This run uses the IHP SG13G2 PDK with a modified .lib file. The gates' delay, capacitance and power values were changed, so the results differ from those of the original IHP SG13G2. The other PDK files (.lef, .gds, wire RC) are unchanged.

<file path="src/rtl/sr_ctrl_pkg.sv">
// Shared types and helpers for the SR-latch drive controller.
// Holds the FSM state encoding and the counter width function.
package sr_ctrl_pkg;

    typedef enum logic [1:0] {
        IDLE   = 2'd0,
        SETUP  = 2'd1,
        STROBE = 2'd2,
        HOLD   = 2'd3
    } state_t;

    // One width serves both the debounce and strobe counters. Each counter only
    // needs to reach its parameter minus one, so clog2 of the larger one suffices.
    function automatic int cnt_width(input int db_cycles, input int strobe_cycles);
        int m;
        m = (db_cycles > strobe_cycles) ? db_cycles : strobe_cycles;
        return (m > 1) ? $clog2(m) : 1;
    endfunction

endpackage

</file>
<file path="src/rtl/sr_drive_ctrl_if.sv">
// Button inputs and latch-drive outputs of sr_drive_ctrl, bundled as one port.
// The master side presses buttons, and the slave side drives the latch.
interface sr_drive_ctrl_if;

    logic set_btn;
    logic clr_btn;
    logic S;
    logic R;
    logic EN;
    logic busy;
    logic conflict;
    logic dropped;

    modport master (
        output set_btn, clr_btn,
        input  S, R, EN, busy, conflict, dropped
    );

    modport slave (
        input  set_btn, clr_btn,
        output S, R, EN, busy, conflict, dropped
    );

endinterface

</file>
<file path="src/rtl/btn_debounce.sv">
// Two-flop synchronizer, debounce counter and rising-edge press detector.
// The counter counts synchronized samples that disagree with the accepted level.
module btn_debounce #(
    parameter int DB_CYCLES = 4,
    parameter int CNT_W     = 2
) (
    input  logic clk,
    input  logic rst,
    input  logic btn,
    output logic db,
    output logic press
);

    localparam logic [CNT_W-1:0] CNT_LAST = CNT_W'(DB_CYCLES - 1);

    logic             s1;
    logic             s2;
    logic             db_d;
    logic [CNT_W-1:0] cnt;

    // NOTE: non-blocking assignments make every flop here sample the pre-edge
    // value, so s1 -> s2 -> db acts as a true pipeline.
    always_ff @(posedge clk or posedge rst) begin
        if (rst) begin
            s1   <= 1'b0;
            s2   <= 1'b0;
            db   <= 1'b0;
            db_d <= 1'b0;
            cnt  <= '0;
        end else begin
            s1   <= btn;
            s2   <= s1;
            db_d <= db;
            if (s2 == db) begin
                cnt <= '0;
            end else if (cnt == CNT_LAST) begin
                db  <= s2;
                cnt <= '0;
            end else begin
                cnt <= cnt + CNT_W'(1);
            end
        end
    end

    // Only the accepted rising edge counts as a press, and releases are ignored.
    assign press = db & ~db_d;

endmodule

</file>
<file path="src/rtl/sr_drive_ctrl.sv">
// Drives S/R/EN of a downstream SR latch from two debounced pushbuttons.
// Each operation runs setup, strobe and hold so S/R never move while EN is high.
module sr_drive_ctrl
    import sr_ctrl_pkg::*;
#(
    parameter int DB_CYCLES     = 4,
    parameter int STROBE_CYCLES = 1
) (
    input  logic           clk,
    input  logic           rst,
    sr_drive_ctrl_if.slave bus
);

    localparam int               CNT_W       = cnt_width(DB_CYCLES, STROBE_CYCLES);
    localparam logic [CNT_W-1:0] STROBE_LAST = CNT_W'(STROBE_CYCLES - 1);

    logic             set_db;
    logic             set_press;
    logic             clr_db;
    logic             clr_press;
    logic             any_press;

    state_t           state;
    logic [CNT_W-1:0] strobe_cnt;
    logic             s_q;
    logic             r_q;
    logic             en_q;
    logic             busy_q;
    logic             conflict_q;
    logic             dropped_q;

    btn_debounce #(
        .DB_CYCLES (DB_CYCLES),
        .CNT_W     (CNT_W)
    ) u_set_debounce (
        .clk   (clk),
        .rst   (rst),
        .btn   (bus.set_btn),
        .db    (set_db),
        .press (set_press)
    );

    btn_debounce #(
        .DB_CYCLES (DB_CYCLES),
        .CNT_W     (CNT_W)
    ) u_clr_debounce (
        .clk   (clk),
        .rst   (rst),
        .btn   (bus.clr_btn),
        .db    (clr_db),
        .press (clr_press)
    );

    assign any_press = set_press | clr_press;

    // S and R only change on IDLE->SETUP and HOLD->IDLE, both a cycle away from EN.
    always_ff @(posedge clk or posedge rst) begin
        if (rst) begin
            state      <= IDLE;
            strobe_cnt <= '0;
            s_q        <= 1'b0;
            r_q        <= 1'b0;
            en_q       <= 1'b0;
            busy_q     <= 1'b0;
            conflict_q <= 1'b0;
            dropped_q  <= 1'b0;
        end else begin
            conflict_q <= 1'b0;
            dropped_q  <= 1'b0;
            case (state)
                IDLE: begin
                    if (set_press && clr_press) begin
                        conflict_q <= 1'b1;
                    end else if (any_press) begin
                        state  <= SETUP;
                        s_q    <= set_press;
                        r_q    <= clr_press;
                        en_q   <= 1'b0;
                        busy_q <= 1'b1;
                    end
                end
                SETUP: begin
                    dropped_q  <= any_press;
                    state      <= STROBE;
                    en_q       <= 1'b1;
                    strobe_cnt <= '0;
                end
                STROBE: begin
                    dropped_q <= any_press;
                    if (strobe_cnt == STROBE_LAST) begin
                        state <= HOLD;
                        en_q  <= 1'b0;
                    end else begin
                        strobe_cnt <= strobe_cnt + CNT_W'(1);
                    end
                end
                HOLD: begin
                    dropped_q <= any_press;
                    state     <= IDLE;
                    s_q       <= 1'b0;
                    r_q       <= 1'b0;
                    en_q      <= 1'b0;
                    busy_q    <= 1'b0;
                end
                default: begin
                    state  <= IDLE;
                    s_q    <= 1'b0;
                    r_q    <= 1'b0;
                    en_q   <= 1'b0;
                    busy_q <= 1'b0;
                end
            endcase
        end
    end

    assign bus.S        = s_q;
    assign bus.R        = r_q;
    assign bus.EN       = en_q;
    assign bus.busy     = busy_q;
    assign bus.conflict = conflict_q;
    assign bus.dropped  = dropped_q;

    // Latch-safety properties; these are checked in simulation only.
    assert property (@(posedge clk) disable iff (rst) !(s_q && r_q));
    assert property (@(posedge clk) disable iff (rst) en_q |-> ($stable(s_q) && $stable(r_q)));
    assert property (@(posedge clk) disable iff (rst) set_press |-> set_db);
    assert property (@(posedge clk) disable iff (rst) clr_press |-> clr_db);

endmodule

</file>
<file path="src/flat_wrapper.sv">
// flat-port wrapper written by rule: the top's interface ports become plain ports
module sr_drive_ctrl_flat import sr_ctrl_pkg::*;
#(
    parameter int DB_CYCLES     = 4,
    parameter int STROBE_CYCLES = 1
)
  (clk, rst, bus_set_btn, bus_clr_btn, bus_S, bus_R, bus_EN, bus_busy, bus_conflict, bus_dropped);
  sr_drive_ctrl_if bus_i ();
  input  logic clk;
  input  logic rst;
  input wire logic [$bits(bus_i.set_btn)-1:0] bus_set_btn;
  input wire logic [$bits(bus_i.clr_btn)-1:0] bus_clr_btn;
  output wire logic [$bits(bus_i.S)-1:0] bus_S;
  output wire logic [$bits(bus_i.R)-1:0] bus_R;
  output wire logic [$bits(bus_i.EN)-1:0] bus_EN;
  output wire logic [$bits(bus_i.busy)-1:0] bus_busy;
  output wire logic [$bits(bus_i.conflict)-1:0] bus_conflict;
  output wire logic [$bits(bus_i.dropped)-1:0] bus_dropped;
  assign bus_i.set_btn = bus_set_btn;
  assign bus_i.clr_btn = bus_clr_btn;
  assign bus_S = bus_i.S;
  assign bus_R = bus_i.R;
  assign bus_EN = bus_i.EN;
  assign bus_busy = bus_i.busy;
  assign bus_conflict = bus_i.conflict;
  assign bus_dropped = bus_i.dropped;
  sr_drive_ctrl #(.DB_CYCLES(DB_CYCLES), .STROBE_CYCLES(STROBE_CYCLES)) u_core (.clk(clk), .rst(rst), .bus(bus_i));
endmodule
</file>
<file path="config.mk">
export PLATFORM = ihp-sg13g2
export DESIGN_NAME = sr_drive_ctrl_flat
export DESIGN_NICKNAME = d
export VERILOG_FILES = /design/src/rtl/sr_ctrl_pkg.sv /design/src/rtl/sr_drive_ctrl_if.sv /design/src/rtl/btn_debounce.sv /design/src/rtl/sr_drive_ctrl.sv /design/src/flat_wrapper.sv
export SDC_FILE = /design/constraint.sdc
export NUM_CORES = 1
export LEC_CHECK = 0
export BUFFER_PORTS_ARGS = -buffer_cell sg13g2_buf_2
export CAP_MARGIN = 20
export CELL_PAD_IN_SITES_DETAIL_PLACEMENT = 0
export CELL_PAD_IN_SITES_GLOBAL_PLACEMENT = 2
export CORE_UTILIZATION = 40
export DETAILED_ROUTE_END_ITERATION = 8
export GPL_TIMING_DRIVEN = 0
export HOLD_SLACK_MARGIN = 0.12
export LIB_FILES = /design/modified/sg13g2_stdcell_typ_1p20V_25C.lib
export PLACE_DENSITY = 0.79
export SYNTH_ARGS = -nofsm -noshare
export SYNTH_HDL_FRONTEND = slang
export SYNTH_HIERARCHICAL = 1
export SYNTH_SLANG_ARGS = --single-unit
</file>
<file path="constraint.sdc">
create_clock -name clk -period 1.8 [get_ports clk]
set_clock_uncertainty 0.15 [all_clocks]
set_input_delay 0.18 -clock clk [delete_from_list [all_inputs] [get_ports clk]]
set_output_delay 0.18 -clock clk [all_outputs]
set_load 0.03 [all_outputs]
</file>
<file path="ihp-sg13g2_excerpts/config.mk">
# From ihp-sg13g2/config.mk (excerpt)
# The design's config.mk overrides what is set with ?=.
export DONT_USE_CELLS += \
sg13g2_lgcp_1 \
sg13g2_sighold \
sg13g2_slgcp_1 \
sg13g2_dfrbp_2
export IO_PLACER_V ?= Metal2
export IO_PLACER_H ?= Metal3
export CORE_MARGIN ?= 17.5
export PLACE_DENSITY ?= 0.65
export MIN_ROUTING_LAYER    ?= Metal2
export MAX_ROUTING_LAYER    ?= Metal5
</file>
<file path="ihp-sg13g2_excerpts/tech.lef">
# From ihp-sg13g2/lef/sg13g2_tech.lef (excerpt)
LAYER Metal2
  TYPE ROUTING ;
  DIRECTION VERTICAL ;
  PITCH 0.48 ;
  WIDTH 0.20 ;
END Metal2
LAYER Metal3
  TYPE ROUTING ;
  DIRECTION HORIZONTAL ;
  PITCH 0.42 ;
  WIDTH 0.20 ;
END Metal3
LAYER Metal4
  TYPE ROUTING ;
  DIRECTION VERTICAL ;
  PITCH 0.48 ;
  WIDTH 0.20 ;
END Metal4
LAYER Metal5
  TYPE ROUTING ;
  DIRECTION HORIZONTAL ;
  PITCH 0.42 ;
  WIDTH 0.20 ;
END Metal5
# From ihp-sg13g2/lef/sg13g2_stdcell.lef (excerpt)
SITE CoreSite
  CLASS CORE ;
  SIZE 0.48 BY 3.78 ;
END CoreSite
</file>
<file path="ihp-sg13g2_excerpts/setRC.tcl">
# From ihp-sg13g2/setRC.tcl (excerpt)
# kohm/um and pF/um, for estimates until the routed wires are extracted.
set_layer_rc -layer Metal2 -resistance 2.53519E-03 -capacitance 1.69121E-04
set_layer_rc -layer Metal3 -resistance 1.54329E-03 -capacitance 1.82832E-04
set_layer_rc -layer Metal4 -resistance 6.31424E-04 -capacitance 1.66454E-04
set_layer_rc -layer Metal5 -resistance 6.84051E-04 -capacitance 8.57431E-05
set_wire_rc -signal -resistance 2.07259E-03 -capacitance 1.73072E-04
set_wire_rc -clock -resistance 2.48603E-03 -capacitance 1.44812E-04
</file>
<file path="ihp-sg13g2_excerpts/modified/cells.lib">
/* modified .lib (not the original values) */
/* An excerpt, not the whole library; the values are the modified ones that the flow read. Cells:
   for some kinds of gate, the type with the most total area after synthesis of the first run. Some
   cells of the worst setup path after synthesis of the first run are included. Some of that path's
   arcs have their delay table, with only the index points near the path's slews and loads. The
   other tables are samples, cut to their first index points. Everything else is left out. */
/* /design/modified/sg13g2_stdcell_typ_1p20V_25C.lib (modified) */
library (sg13g2_stdcell_typ_1p20V_25C) {
  delay_model : table_lookup;
  capacitive_load_unit (1,pf);
  leakage_power_unit : "1pW";
  time_unit : "1ns";
  voltage_unit : "1V";
  input_threshold_pct_fall : 50;
  input_threshold_pct_rise : 50;
  nom_voltage : 1.2;
  output_threshold_pct_fall : 50;
  output_threshold_pct_rise : 50;
  slew_lower_threshold_pct_fall : 20;
  slew_lower_threshold_pct_rise : 20;
  slew_upper_threshold_pct_fall : 80;
  slew_upper_threshold_pct_rise : 80;
  power_lut_template (POWER_7x7ds1) {
    variable_1 : input_transition_time;
    variable_2 : total_output_net_capacitance;
  }
  lu_table_template (TIMING_DELAY_7x7ds1) {
    variable_1 : input_net_transition;
    variable_2 : total_output_net_capacitance;
  }
  power_lut_template (passive_POWER_7x1ds1) {
    variable_1 : input_transition_time;
  }
  cell (sg13g2_a21oi_1) {
    area : 9.072;
    cell_leakage_power : 161.413;
    pin (Y) {
      direction : "output";
      function : "!((A1*A2)+B1)";
      timing () {
        related_pin : "A1";
        timing_sense : negative_unate;
        timing_type : combinational;
        cell_rise (TIMING_DELAY_7x7ds1) {
          index_1 ("0.0186, 0.0966");
          index_2 ("0.001, 0.0234");
          values ( \
            "0.0520703, 0.19836", \
            "0.0806391, 0.23439" \
          );
        }
      }
    }
    pin (A1) {
      direction : "input";
      capacitance : 0.00325503;
      rise_capacitance : 0.00322479;
      fall_capacitance : 0.00328527;
    }
    pin (A2) {
      direction : "input";
      capacitance : 0.00329345;
      rise_capacitance : 0.00334349;
      fall_capacitance : 0.00324341;
    }
    pin (B1) {
      direction : "input";
      capacitance : 0.00310855;
      rise_capacitance : 0.0031847;
      fall_capacitance : 0.00303241;
    }
  }
  cell (sg13g2_and3_1) {
    area : 12.7008;
    cell_leakage_power : 230.259;
    pin (X) {
      direction : "output";
      function : "(A*B*C)";
      timing () {
        related_pin : "A";
        timing_sense : positive_unate;
        timing_type : combinational;
        cell_rise (TIMING_DELAY_7x7ds1) {
          index_1 ("0.0186, 0.0966, 0.174");
          index_2 ("0.001, 0.0234, 0.039");
          values ( \
            "0.0997894, 0.183714, 0.232513", \
            "0.135087, 0.219578, 0.268697", \
            "0.160782, 0.246977, 0.29612" \
          );
        }
      }
    }
    pin (A) {
      direction : "input";
      capacitance : 0.00245965;
      rise_capacitance : 0.00245274;
      fall_capacitance : 0.00246655;
    }
    pin (B) {
      direction : "input";
      capacitance : 0.00243898;
      rise_capacitance : 0.00247983;
      fall_capacitance : 0.00239812;
    }
    pin (C) {
      direction : "input";
      capacitance : 0.00244681;
      rise_capacitance : 0.00249931;
      fall_capacitance : 0.0023943;
    }
  }
  cell (sg13g2_buf_8) {
    area : 23.5872;
    cell_leakage_power : 1634.75;
    pin (X) {
      direction : "output";
      function : "A";
      timing () {
        related_pin : "A";
        timing_sense : positive_unate;
        timing_type : combinational;
        cell_rise (TIMING_DELAY_7x7ds1) {
          index_1 ("0.0186, 0.0966");
          index_2 ("0.001, 0.1872, 0.312");
          values ( \
            "0.0810121, 0.186631, 0.250238", \
            "0.135834, 0.243158, 0.306549" \
          );
        }
      }
    }
    pin (A) {
      direction : "input";
      capacitance : 0.00736657;
      rise_capacitance : 0.00748961;
      fall_capacitance : 0.00724354;
    }
  }
  cell (sg13g2_dfrbpq_1) {
    area : 48.9888;
    cell_leakage_power : 980.191;
    pin (Q) {
      direction : "output";
      function : "IQ";
      timing () {
        related_pin : "CLK";
        timing_sense : non_unate;
        timing_type : rising_edge;
        cell_rise (TIMING_DELAY_7x7ds1) {
          index_1 ("0.0186, 0.0966");
          index_2 ("0.001, 0.0234");
          values ( \
            "0.231342, 0.327903", \
            "0.286947, 0.384359" \
          );
        }
      }
    }
    pin (CLK) {
      direction : "input";
      capacitance : 0.00340671;
      rise_capacitance : 0.0036523;
      fall_capacitance : 0.00312018;
      internal_power () {
        rise_power (passive_POWER_7x1ds1) {
          index_1 ("0.0186, 0.0966, 0.174");
          values ( \
            "0.0157969, 0.0152445, 0.0152823" \
          );
        }
      }
    }
    pin (D) {
      direction : "input";
      capacitance : 0.00174613;
      rise_capacitance : 0.00173372;
      fall_capacitance : 0.00175856;
    }
    pin (RESET_B) {
      direction : "input";
      capacitance : 0.00625659;
      rise_capacitance : 0.00626881;
      fall_capacitance : 0.00624641;
    }
    ff (IQ,IQN) {
      clear : "RESET_B'";
      clocked_on : "CLK";
      next_state : "D";
    }
  }
  cell (sg13g2_inv_1) {
    area : 5.4432;
    cell_leakage_power : 69.3035;
    pin (Y) {
      direction : "output";
      function : "!(A)";
      timing () {
        related_pin : "A";
        timing_sense : negative_unate;
        timing_type : combinational;
        cell_rise (TIMING_DELAY_7x7ds1) {
          index_1 ("0.0186, 0.0966, 0.174");
          index_2 ("0.001, 0.0234, 0.039");
          values ( \
            "0.0275567, 0.113762, 0.171704", \
            "0.0533768, 0.170688, 0.230938", \
            "0.0662755, 0.21578, 0.283058" \
          );
        }
      }
    }
    pin (A) {
      direction : "input";
      capacitance : 0.00346961;
      rise_capacitance : 0.00353223;
      fall_capacitance : 0.00340701;
    }
  }
  cell (sg13g2_mux2_1) {
    area : 18.144;
    cell_leakage_power : 571.506;
    pin (X) {
      direction : "output";
      function : "(!S*A0)+(S*A1)";
      timing () {
        related_pin : "A0";
        timing_sense : positive_unate;
        timing_type : combinational;
        cell_rise (TIMING_DELAY_7x7ds1) {
          index_1 ("0.0186, 0.0966, 0.174");
          index_2 ("0.001, 0.0234");
          values ( \
            "0.0878716, 0.166418", \
            "0.127371, 0.206288", \
            "0.154251, 0.234161" \
          );
        }
      }
    }
    pin (A0) {
      direction : "input";
      capacitance : 0.00261372;
      rise_capacitance : 0.00265363;
      fall_capacitance : 0.0025738;
    }
    pin (A1) {
      direction : "input";
      capacitance : 0.00271153;
      rise_capacitance : 0.00275129;
      fall_capacitance : 0.00267178;
    }
    pin (S) {
      direction : "input";
      capacitance : 0.00474729;
      rise_capacitance : 0.00479079;
      fall_capacitance : 0.00470379;
    }
  }
  cell (sg13g2_nand2b_1) {
    area : 9.072;
    pin (Y) {
      direction : "output";
      function : "!(!A_N*B)";
      timing () {
        related_pin : "A_N";
        timing_sense : positive_unate;
        timing_type : combinational;
        cell_fall (TIMING_DELAY_7x7ds1) {
          index_1 ("0.0186, 0.0966");
          index_2 ("0.001, 0.0234");
          values ( \
            "0.122795, 0.311025", \
            "0.185922, 0.375315" \
          );
        }
      }
    }
    pin (A_N) {
      direction : "input";
      capacitance : 0.00199554;
      rise_capacitance : 0.00202217;
      fall_capacitance : 0.00196891;
    }
    pin (B) {
      direction : "input";
      capacitance : 0.00269258;
      rise_capacitance : 0.0027979;
      fall_capacitance : 0.00258727;
    }
  }
  cell (sg13g2_nand2b_2) {
    area : 14.5152;
    cell_leakage_power : 499.032;
    pin (Y) {
      direction : "output";
      function : "!(!A_N*B)";
      timing () {
        related_pin : "A_N";
        timing_sense : positive_unate;
        timing_type : combinational;
        cell_rise (TIMING_DELAY_7x7ds1) {
          index_1 ("0.0966, 0.174");
          index_2 ("0.001, 0.0468, 0.078");
          values ( \
            "0.210335, 0.345493, 0.430873", \
            "0.262526, 0.399903, 0.484955" \
          );
        }
      }
    }
    pin (A_N) {
      direction : "input";
      capacitance : 0.00195772;
      rise_capacitance : 0.00198656;
      fall_capacitance : 0.00192888;
    }
    pin (B) {
      direction : "input";
      capacitance : 0.00499794;
      rise_capacitance : 0.00508046;
      fall_capacitance : 0.00491542;
    }
  }
  cell (sg13g2_nor2_1) {
    area : 7.2576;
    cell_leakage_power : 116.093;
    pin (Y) {
      direction : "output";
      function : "!(A+B)";
      internal_power () {
        related_pin : "B";
        rise_power (POWER_7x7ds1) {
          index_1 ("0.0186, 0.0966, 0.174");
          index_2 ("0.001, 0.0234, 0.039");
          values ( \
            "0.00257644, 0.00305833, 0.00306122", \
            "0.00248022, 0.00276618, 0.00280715", \
            "0.00265795, 0.00274067, 0.00276263" \
          );
        }
      }
    }
    pin (A) {
      direction : "input";
      capacitance : 0.00316231;
      rise_capacitance : 0.00313267;
      fall_capacitance : 0.00319195;
    }
    pin (B) {
      direction : "input";
      capacitance : 0.00303582;
      rise_capacitance : 0.00311248;
      fall_capacitance : 0.00295915;
    }
  }
  cell (sg13g2_nor2b_1) {
    area : 9.072;
    pin (Y) {
      direction : "output";
      function : "!(A+!B_N)";
      timing () {
        related_pin : "B_N";
        timing_sense : positive_unate;
        timing_type : combinational;
        cell_rise (TIMING_DELAY_7x7ds1) {
          index_1 ("0.0186, 0.0966");
          index_2 ("0.001, 0.0234, 0.039");
          values ( \
            "0.0783608, 0.221487, 0.319363", \
            "0.114918, 0.258314, 0.356491" \
          );
        }
      }
    }
    pin (A) {
      direction : "input";
      capacitance : 0.00304042;
      rise_capacitance : 0.00311728;
      fall_capacitance : 0.00296356;
    }
    pin (B_N) {
      direction : "input";
      capacitance : 0.00235657;
      rise_capacitance : 0.00238798;
      fall_capacitance : 0.00232517;
    }
  }
  cell (sg13g2_o21ai_1) {
    area : 9.072;
    cell_leakage_power : 307.735;
    pin (Y) {
      direction : "output";
      function : "!((A1+A2)*B1)";
      timing () {
        related_pin : "A1";
        timing_sense : negative_unate;
        timing_type : combinational;
        cell_fall (TIMING_DELAY_7x7ds1) {
          index_1 ("0.0186, 0.0966");
          index_2 ("0.001, 0.0234, 0.039");
          values ( \
            "0.0820266, 0.25025, 0.36479", \
            "0.129586, 0.312502, 0.427871" \
          );
        }
      }
    }
    pin (A1) {
      direction : "input";
      capacitance : 0.00367499;
      rise_capacitance : 0.00377596;
      fall_capacitance : 0.00357402;
    }
    pin (A2) {
      direction : "input";
      capacitance : 0.00364125;
      rise_capacitance : 0.00384502;
      fall_capacitance : 0.00343749;
    }
    pin (B1) {
      direction : "input";
      capacitance : 0.0034985;
      rise_capacitance : 0.00359659;
      fall_capacitance : 0.00340041;
    }
  }
  cell (sg13g2_or2_1) {
    area : 9.072;
    cell_leakage_power : 276.897;
    pin (X) {
      direction : "output";
      function : "(A+B)";
      timing () {
        related_pin : "A";
        timing_sense : positive_unate;
        timing_type : combinational;
        cell_rise (TIMING_DELAY_7x7ds1) {
          index_1 ("0.0186, 0.0966");
          index_2 ("0.001, 0.0234, 0.039");
          values ( \
            "0.0749677, 0.162714, 0.220479", \
            "0.124395, 0.212837, 0.270674" \
          );
        }
      }
    }
    pin (A) {
      direction : "input";
      capacitance : 0.00227125;
      rise_capacitance : 0.00226256;
      fall_capacitance : 0.00227993;
    }
    pin (B) {
      direction : "input";
      capacitance : 0.00211335;
      rise_capacitance : 0.00216104;
      fall_capacitance : 0.00206565;
    }
  }
  cell (sg13g2_xnor2_1) {
    area : 14.5152;
    cell_leakage_power : 399.272;
    pin (Y) {
      direction : "output";
      function : "!(A^B)";
      timing () {
        related_pin : "A";
        timing_sense : non_unate;
        timing_type : combinational;
        cell_rise (TIMING_DELAY_7x7ds1) {
          index_1 ("0.0186, 0.0966");
          index_2 ("0.001, 0.0234");
          values ( \
            "0.097369, 0.333683", \
            "0.146669, 0.391264" \
          );
        }
      }
      internal_power () {
        related_pin : "B";
        rise_power (POWER_7x7ds1) {
          index_1 ("0.0186, 0.0966");
          index_2 ("0.001, 0.0234, 0.039");
          values ( \
            "0.00715919, 0.00712944, 0.00696702", \
            "0.00685572, 0.00699761, 0.00696313" \
          );
        }
      }
    }
    pin (A) {
      direction : "input";
      capacitance : 0.00494718;
      rise_capacitance : 0.00497638;
      fall_capacitance : 0.00491797;
    }
    pin (B) {
      direction : "input";
      capacitance : 0.00447771;
      rise_capacitance : 0.00449646;
      fall_capacitance : 0.00445897;
    }
  }
}
</file>
# results with the modified .lib
**Cells and area after synthesis of the first run, for the excerpt's cell types**

Cells by type:

| cell type | number | total area (um^2) |
|---|---|---|
| dfrbpq_1 | 22 | 1,077.8 |
| nor2_1 | 8 | 58.1 |
| xnor2_1 | 4 | 58.1 |
| mux2_1 | 3 | 54.4 |
| nor2b_1 | 6 | 54.4 |
| o21ai_1 | 6 | 54.4 |
| nand2b_2 | 2 | 29.0 |
| a21oi_1 | 3 | 27.2 |
| buf_8 | 1 | 23.6 |
| inv_1 | 4 | 21.8 |
| nand2b_1 | 2 | 18.1 |
| or2_1 | 2 | 18.1 |
| and3_1 | 1 | 12.7 |
| types not in the excerpt (11) | 14 | 141.5 |
| all cells | 78 | 1,649.3 |

**Cell delays on the worst setup path before layout of the first run**

OpenSTA, ideal clock, no wires.

- Path type: register -> register
- Clock arrival at the launching flip-flop: 0.0000 ns

Arcs:

| cell type | pins | edge in and out | input transition (ns) | fanout | output load (pF) | arc delay (ns) | arrival at the output (ns) |
|---|---|---|---|---|---|---|---|
| dfrbpq_1 | CLK->Q | rise->rise | 0.0000 | 4 | 0.0114 | 0.2627 | 0.2627 |
| nor2b_1 | B_N->Y | rise->rise | 0.0843 | 4 | 0.0127 | 0.1838 | 0.4465 |
| nand2b_2 | A_N->Y | rise->rise | 0.1337 | 3 | 0.0108 | 0.2646 | 0.7111 |
| o21ai_1 | A1->Y | rise->fall | 0.0855 | 1 | 0.0020 | 0.1306 | 0.8417 |
| nand2b_1 | A_N->Y | fall->fall | 0.0777 | 1 | 0.0018 | 0.1770 | 1.0187 |

- Arrival time: 1.0187 ns
- Required time: 1.4456 ns
- Path slack: 0.4269 ns

# results with the modified .lib
==> results of run 1 <==
Yosys cell counts, drive strengths merged (2+ instances only):
cell type and count:
nor2 8, or2 2, nor2b 6, xnor2 4, buf 2, o21ai 6, mux2 3, nor3 2
inv 5, a21oi 3, dfrbpq 22, nand2 4, nand2b 4
metal layers:
metal | GRT usage [%] | vias up | wire, um
Metal1 | - | 316 | -
Metal2 | 9.20 | 243 | 1080
Metal3 | 5.83 | 5 | 995
Metal4 | 0 | 0 | 15
Metal5 | 0 | - | 0
metrics by stage:
stage	utilization, %	hold WS [ps]	cells	cell area (um^2)	total power, mW
after floorplan	-	77.7	78	1650	1.74
after global placement	44.8	128	87	1730	1.83
after detailed placement	45.4	128	90	1750	1.85
after CTS	47.7	132	99	1840	2.01
after global routing	48.1	171	100	1860	2.10
final	48.1	168	100	1860	2.00
cell type report:
class / instances / area, um^2
plain buffers: 2 / 32.7
clock buffers: 5 / 45.4
multi-input cells: 49 / 510
repair buffers: 15 / 152
flip-flops and latches: 22 / 1080
clock inverters: 2 / 10.9
fillers: 221 / 2000
inverters: 5 / 29.0
registers in the layout (all words and copies together) (netlist names), 2 cells and up:
name,cells
u_core/state,2
u_core/strobe_cnt,2
u_core/u_clr_debounce/cnt,2
u_core/u_set_debounce/cnt,2
path summary, 6_finish.rpt:
kind                                     startpoint  depth (start not counted)                        to
max                                 u_core/state[1]                          5              u_core/bus.S
max reg2reg                         u_core/state[1]                          5              u_core/bus.S
min                        u_core/u_clr_debounce/s1                          0  u_core/u_clr_debounce/s2
min reg2reg                u_core/u_clr_debounce/s1                          0  u_core/u_clr_debounce/s2
max in group asynchronous                       rst                          4      u_core/strobe_cnt[0]
min in group asynchronous                       rst                          3      u_core/strobe_cnt[1]
kinds of logic after synthesis:
logic type      share of synthesized area [%]
simple gates                             16.8
xor+xnor                                 4.40
compound gates                           6.38
mux                                      3.30
flops                                    65.3
buf+inv                                  3.74
where the power goes:
group          switching, mW  internal [mW]
Sequential            0.0749           1.28
Combinational          0.219          0.253
Clock                  0.116         0.0605
repair_timing:
item                                   in CTS  in global routing
hold buffers                                2                  1
gates resized for setup                     0                  0
endpoints found under the hold margin       2                  2
==> metrics.cfg, run 1 <==
[critical_path]
cp.required_ps = 1790
slowest_delay_ps = 330
crit_arrival_ps = 1580
worstSetupEndpointType = flop
path_max_fanout = 8
critPathBufInv = 2
crit_type = reg2reg
path_cells = buf_8, buf_1, nand3b_1, o21ai_1, nand2b_1
cpLargestDelayFamily = simple AND/OR/NAND/NOR gates
startpoint_type = flop
r2r_setup_slack_ps = 210
cp_slowest_cell = dfrbpq_1

[finish]
nets = 104
diodes = 0
drive_above_1_share_pct = 21.0
final_common_cell = dfrbpq_1
syn_to_final_growth_pct = 12.7
mostFrequentLayoutCells = 22 x dfrbpq_1, 15 x buf_2, 8 x nor2_1

[clocking]
clkLatencyLatePin_ps = 320
cts_buffer_depth = 2
tritoncts = built
clk_pin_slew_ps = 110
cts_buffers = 5
clock-sinks = 22
h-tree-depth = 2
cts_setup_buffers = 0
clock_tree.root_cell = buf_2

[sta]
rsz0062_at_grt = false
fin_ws_ps = 214
finalSetupViolCount = 0
tightest_slew_ps = 386
report.final.slew_viol_count = 0
fin_setup_tns_ps = 0
min_period_ps = 1590
period_share_pct = 88.1
drv_fanout = 0
max_freq_mhz = 631
slew_headroom_pct = 84.6
hold_viol = 0

[power]
power_leakage_nw = 281
ir_worst_vdd_v = 0.00473
power.density_nw_per_um2 = 1080

[grt]
grt.total_usage_pct = 3.66
grt_pass1_wl_um = 3550
grt_max_degree = 9
antenna_found_initial = 0
grt_pass1_vias = 586
grt_overflow = 0

[worst_hold_path]
hp-class = reg2reg

[die]
pin_count = 10
rows = 16
core-area_um2 = 3860
die_h_um = 99.2
start_util_pct = 42.7
die-width_um = 99.2
dieArea_um2 = 9840
tapCellCount = 0

[detailed_routing]
ant_nets = 0
wl_per_cell_um = 20.9
drc = 0
detailroute.via_count = 564
first_iter_violations = 23
drt_wl_total_um = 2090
viasPerCell = 5.64
dr.pass1.iters = 3

[place]
post-place-ws_ps = 261
port_buffers = 9
gp_congestion = 0.456
place_hpwl_um = 1520

[logic_synthesis]
yosys-top-cells-area = dfrbpq_1 65%, nor2_1 3.5%, xnor2_1 3.5%
syn_nets = 82
synth.cell_area_um2 = 1650
ys_warn_count = 6
ys_ff_latch = 22
ys.flop_type = dfrbpq_1
avgSynthCellArea_um2 = 21.1
netlist_instances = 78
seq_area_frac_synth_pct = 65.3
yosysUniqueCellTypes = 24
yosysTopAreaCell = dfrbpq_1
synth.top_cell.area_share_pct = 65.3

[run_status]
outcome = completed

[flow_run]
maxCapViolations = 0

Note: power is estimated with default switching activity, not from simulation.
==> run 2: changes to the inputs <==
--- a/config.mk
+++ b/config.mk
@@ -14,6 +14,7 @@
 export GPL_TIMING_DRIVEN = 0
 export HOLD_SLACK_MARGIN = 0.12
 export LIB_FILES = /design/modified/sg13g2_stdcell_typ_1p20V_25C.lib
+export MAX_ROUTING_LAYER = Metal4
 export PLACE_DENSITY = 0.79
 export SYNTH_ARGS = -nofsm -noshare
 export SYNTH_HDL_FRONTEND = slang
# results with the modified .lib
==> run 2 against run 1 <==
Hold slack got worse by 30 ps. Via count decreased by 0.18%. Cell area decreased by 0.88%. Setup slack got worse by 10 ps. Register-to-register slack about the same. Maximum frequency decreased by 0.66%. Clock power about the same. Highest routed layer unchanged.
==> metrics.cfg, run 2 (same netlist as run 1, synthesis figures left out) <==
[critical_path]
cp.required_ps = 1780
r2r_setup_slack_ps = 200
crit_type = reg2reg
crit_arrival_ps = 1570
path_max_fanout = 8
startpoint_type = flop
worstSetupEndpointType = flop

[finish]
final_common_cell = dfrbpq_1
drive_above_1_share_pct = 21.2
nets = 103
seq_area_um2 = 1080
multi_input_comb_area_um2 = 510
diodes = 0
fillers = 222
syn_to_final_growth_pct = 11.7
mostFrequentLayoutCells = 22 x dfrbpq_1, 15 x buf_2, 8 x nor2_1

[sta]
slew_headroom_pct = 84.5
fin_setup_tns_ps = 0
min_period_ps = 1600
drv_fanout = 0
rsz0062_at_grt = false
report.final.slew_viol_count = 0
finalSetupViolCount = 0
tightest_slew_ps = 388
max_freq_mhz = 626
period_share_pct = 88.7
fin_ws_ps = 204
hold_viol = 0

[detailed_routing]
viasPerCell = 5.69
drt_wl_total_um = 2070
wl_per_cell_um = 20.9
dr.pass1.iters = 5
first_iter_violations = 15
ant_nets = 0
drc = 0
detailroute.via_count = 563

[grt]
antenna_found_initial = 0
grt_overflow = 0
grt_max_degree = 9
grt_pass1_wl_um = 3530
grt_pass1_vias = 589
grt.total_usage_pct = 5.00

[place]
port_buffers = 9
post-place-ws_ps = 261
gp_congestion = 0.561
place_hpwl_um = 1520

[flow_run]
maxCapViolations = 0

[power]
power.density_nw_per_um2 = 1090
ir_worst_vdd_v = 0.00472
power_leakage_nw = 283

[clocking]
cts_buffers = 5
h-tree-depth = 2
clk_pin_slew_ps = 100
clock-sinks = 22
post_cts_resized = 0
cts_buffer_depth = 2
tritoncts = built
clkLatencyLatePin_ps = 310
clock_tree.root_cell = buf_2

[die]
tapCellCount = 0
die_h_um = 99.2
start_util_pct = 42.7
pin_count = 10
core-area_um2 = 3860
die-width_um = 99.2
dieArea_um2 = 9840
rows = 16

[worst_hold_path]
hp-class = in2async

[run_status]
outcome = completed

run 2: cell types whose count changed in the layout (fill, tap and decap cells not counted), sizes merged:
| cell | previous run | this run |
|---|---|---|
| dlygate4sd3 | 3 | 2 |
run 2: final timing paths:
kind | from | end | depth (start not counted)
worst max-delay path | u_core/state[1] | u_core/bus.S | 5
worst min-delay path | rst | u_core/strobe_cnt[1] | 2
worst min register to register | u_core/u_clr_debounce/s1 | u_core/u_clr_debounce/s2 | 0
worst max register to register | u_core/state[1] | u_core/bus.S | 5
min in group clk | u_core/u_clr_debounce/s1 | u_core/u_clr_debounce/s2 | 0
max in group asynchronous | rst | u_core/strobe_cnt[0] | 3
run 2: repair_timing:
| item | 4_1_cts | 5_1_grt |
|---|---|---|
| endpoints found under the setup margin | 0 | 0 |
| setup buffers | 0 | 0 |
| endpoints found under the hold margin | 2 | 0 |
| hold buffers | 2 | 0 |
run 2: metrics by stage:
| stage | hold slack [ps] | power, mW | cells | cell area (um^2) | utilization, % |
|---|---|---|---|---|---|
| 3_5_place_dp | 128 | 1.85 | 90 | 1750 | 45.4 |
| 6_report | 138 | 2.00 | 99 | 1840 | 47.7 |
| 2_1_floorplan | 77.7 | 1.74 | 78 | 1650 | - |
| 4_1_cts | 132 | 2.01 | 99 | 1840 | 47.7 |
| 5_1_grt | 121 | 2.09 | 99 | 1840 | 47.7 |
| 3_3_place_gp | 128 | 1.83 | 87 | 1730 | 44.8 |
run 2: final cells by class:
type | instances | area share, %
Buffer | 2 | 1.77
Clock buffer | 5 | 2.46
Clock inverter | 2 | 0.591
Inverter | 5 | 1.58
Multi-Input combinational cell | 49 | 27.7
Sequential cell | 22 | 58.5
Timing Repair Buffer | 14 | 7.39
run 2: report_power, final:
group | internal (mW) | switching (mW) | total, mW
logic | 0.252 | 0.220 | 0.471
clock network | 0.0606 | 0.113 | 0.174
registers | 1.28 | 0.0739 | 1.35
run 2: routing by layer:
metal | routed length (um) | global-route usage, % | vias to the layer above
Metal3 | 1010 | 6.29 | 11
Metal5 | 0 | - | -
Metal1 | - | - | 313
Metal4 | 36 | 0 | 0
Metal2 | 1020 | 8.28 | 239
run 2: critical path, stage by stage, from the launching register on:
cell      delay (ps)
dfrbpq_1         330
buf_8            130
buf_1            230
nand3b_1         250
o21ai_1          120
nand2b_1         190
==> run 3: changes to the inputs <==
--- a/config.mk
+++ b/config.mk
@@ -5,6 +5,7 @@
 export SDC_FILE = /design/constraint.sdc
 export NUM_CORES = 1
 export LEC_CHECK = 0
+export ABC_CLOCK_PERIOD_IN_PS = 1800
 export BUFFER_PORTS_ARGS = -buffer_cell sg13g2_buf_2
 export CAP_MARGIN = 20
 export CELL_PAD_IN_SITES_DETAIL_PLACEMENT = 0
@@ -16,6 +17,7 @@
 export LIB_FILES = /design/modified/sg13g2_stdcell_typ_1p20V_25C.lib
 export MAX_ROUTING_LAYER = Metal4
 export PLACE_DENSITY = 0.79
+export RECOVER_POWER = 25
 export SYNTH_ARGS = -nofsm -noshare
 export SYNTH_HDL_FRONTEND = slang
 export SYNTH_HIERARCHICAL = 1
# results with the modified .lib
==> run 3 against run 2 <==
Hold slack improved by 26 ps. Non-clock buffer count did not move. Die area did not move. Sequential cell count did not move.
==> metrics.cfg, run 3 (same netlist as run 1, synthesis figures left out) <==
[critical_path]
startpoint_type = flop
crit_type = reg2reg
cp.required_ps = 1780
crit_arrival_ps = 1570
worstSetupEndpointType = flop
path_max_fanout = 8

[sta]
tightest_slew_ps = 388
drv_fanout = 0
slew_headroom_pct = 84.5
finalSetupViolCount = 0
max_freq_mhz = 626
rsz0062_at_grt = false
period_share_pct = 88.7
report.final.slew_viol_count = 0
fin_setup_tns_ps = 0
hold_viol = 0
min_period_ps = 1600

[power]
power.internal_mw = 1.59
switching_share_pct = 20.4
power_leakage_nw = 282
power.density_nw_per_um2 = 1090
seqPwrFrac_pct = 67.7
clockPowerShare_pct = 8.7
p_sw_uw = 407
comb_power_share_pct = 23.6
ir_worst_vdd_v = 0.00472

[finish]
mostFrequentLayoutCells = 22 x dfrbpq_1, 14 x buf_2, 8 x nor2_1
fillers = 223
diodes = 0
fin_cells = 99
final_common_cell = dfrbpq_1
syn_to_final_growth_pct = 11.6
seq_area_um2 = 1080
multi_input_comb_area_um2 = 510
drive_above_1_share_pct = 20.2
nets = 103

[die]
start_util_pct = 42.7
tapCellCount = 0
dieArea_um2 = 9840
die-width_um = 99.2
pin_count = 10
rows = 16
core-area_um2 = 3860
die_h_um = 99.2

[place]
port_buffers = 9
place_hpwl_um = 1520
dp_cells = 90
gp_congestion = 0.561

[clocking]
cts_buffers = 5
clkLatencyLatePin_ps = 310
cts_buffer_depth = 2
tritoncts = built
clock-sinks = 22
clk_pin_slew_ps = 100
h-tree-depth = 2
clock_tree.root_cell = buf_2

[grt]
grt_overflow = 0
grt_max_degree = 9
grt_pass1_wl_um = 3530
antenna_found_initial = 0
grt_pass1_vias = 589
grt.total_usage_pct = 5.00

[detailed_routing]
drc = 0
wl_metal3_um = 1010
ant_nets = 0
dr.pass1.iters = 5
first_iter_violations = 20
viasPerCell = 5.69
wl_metal4_um = 36
wl_per_cell_um = 20.9
detailroute.via_count = 563
drt_wl_total_um = 2070
wl_metal2_um = 1020

[run_status]
outcome = completed

[flow_run]
maxCapViolations = 0

[worst_hold_path]
hp-class = in2async

-- run 3: final cells by class --
type | count | share of cell area, %
plain buffers | 2 | 1.78
clock inverters | 2 | 0.592
repair buffers | 14 | 7.30
flip-flops and latches | 22 | 58.6
clock buffers | 5 | 2.47
inverters | 5 | 1.58
multi-input cells | 49 | 27.7
-- run 3: path summary, 6_finish.rpt --
kind | end | startpoint | cells after the start | slack [ps]
setup / recovery | u_core/bus.S | u_core/state[1] | 5 | 200
hold / removal | u_core/strobe_cnt[1] | rst | 2 | 160
setup reg to reg | u_core/bus.S | u_core/state[1] | 5 | 200
hold reg to reg | u_core/u_clr_debounce/s2 | u_core/u_clr_debounce/s1 | 0 | 170
max in group asynchronous | u_core/strobe_cnt[0] | rst | 3 | 790
min in group clk | u_core/u_clr_debounce/s2 | u_core/u_clr_debounce/s1 | 0 | 170
-- run 3: what timing repair did --
item                      in CTS  in global routing
hold endpoints to repair       2                  0
hold buffers                   2                  0
setup buffers                  0                  0
gates resized for setup        0                  0
-- run 3: metal layers --
layer	vias up	GRT usage [%]	part of all wire, %
Metal1	313	-	-
Metal4	0	0	1.7
Metal3	11	6.29	49
Metal2	239	8.28	49
Metal5	-	-	0
-- run 3: metrics by stage --
stage	power [mW]	cell area (um^2)	hold slack, ps	util [%]	setup slack, ps
2_1_floorplan	1.74	1650	77.7	-	427
3_3_place_gp	1.83	1730	128	44.8	349
3_5_place_dp	1.85	1750	128	45.4	261
4_1_cts	2.01	1840	132	47.7	210
5_1_grt	2.09	1840	150	47.7	65.4
6_report	2.00	1840	164	47.7	204
-- run 3: power groups by stage --
stage / combinational (mW) / clock (mW) / sequential (mW)
after global routing: 0.523 / 0.201 / 1.37
after detailed placement: 0.468 / 0 / 1.38
final: 0.471 / 0.174 / 1.35
after global placement: 0.453 / 0 / 1.38
after CTS: 0.475 / 0.182 / 1.35
after floorplan: 0.333 / 0 / 1.41
-- run 3: worst max-delay path, stage by stage (launching register included) --
cell and delay [ps]:
dfrbpq_1 330, buf_8 130, buf_1 230, nand3b_1 250
o21ai_1 120, nand2b_1 190
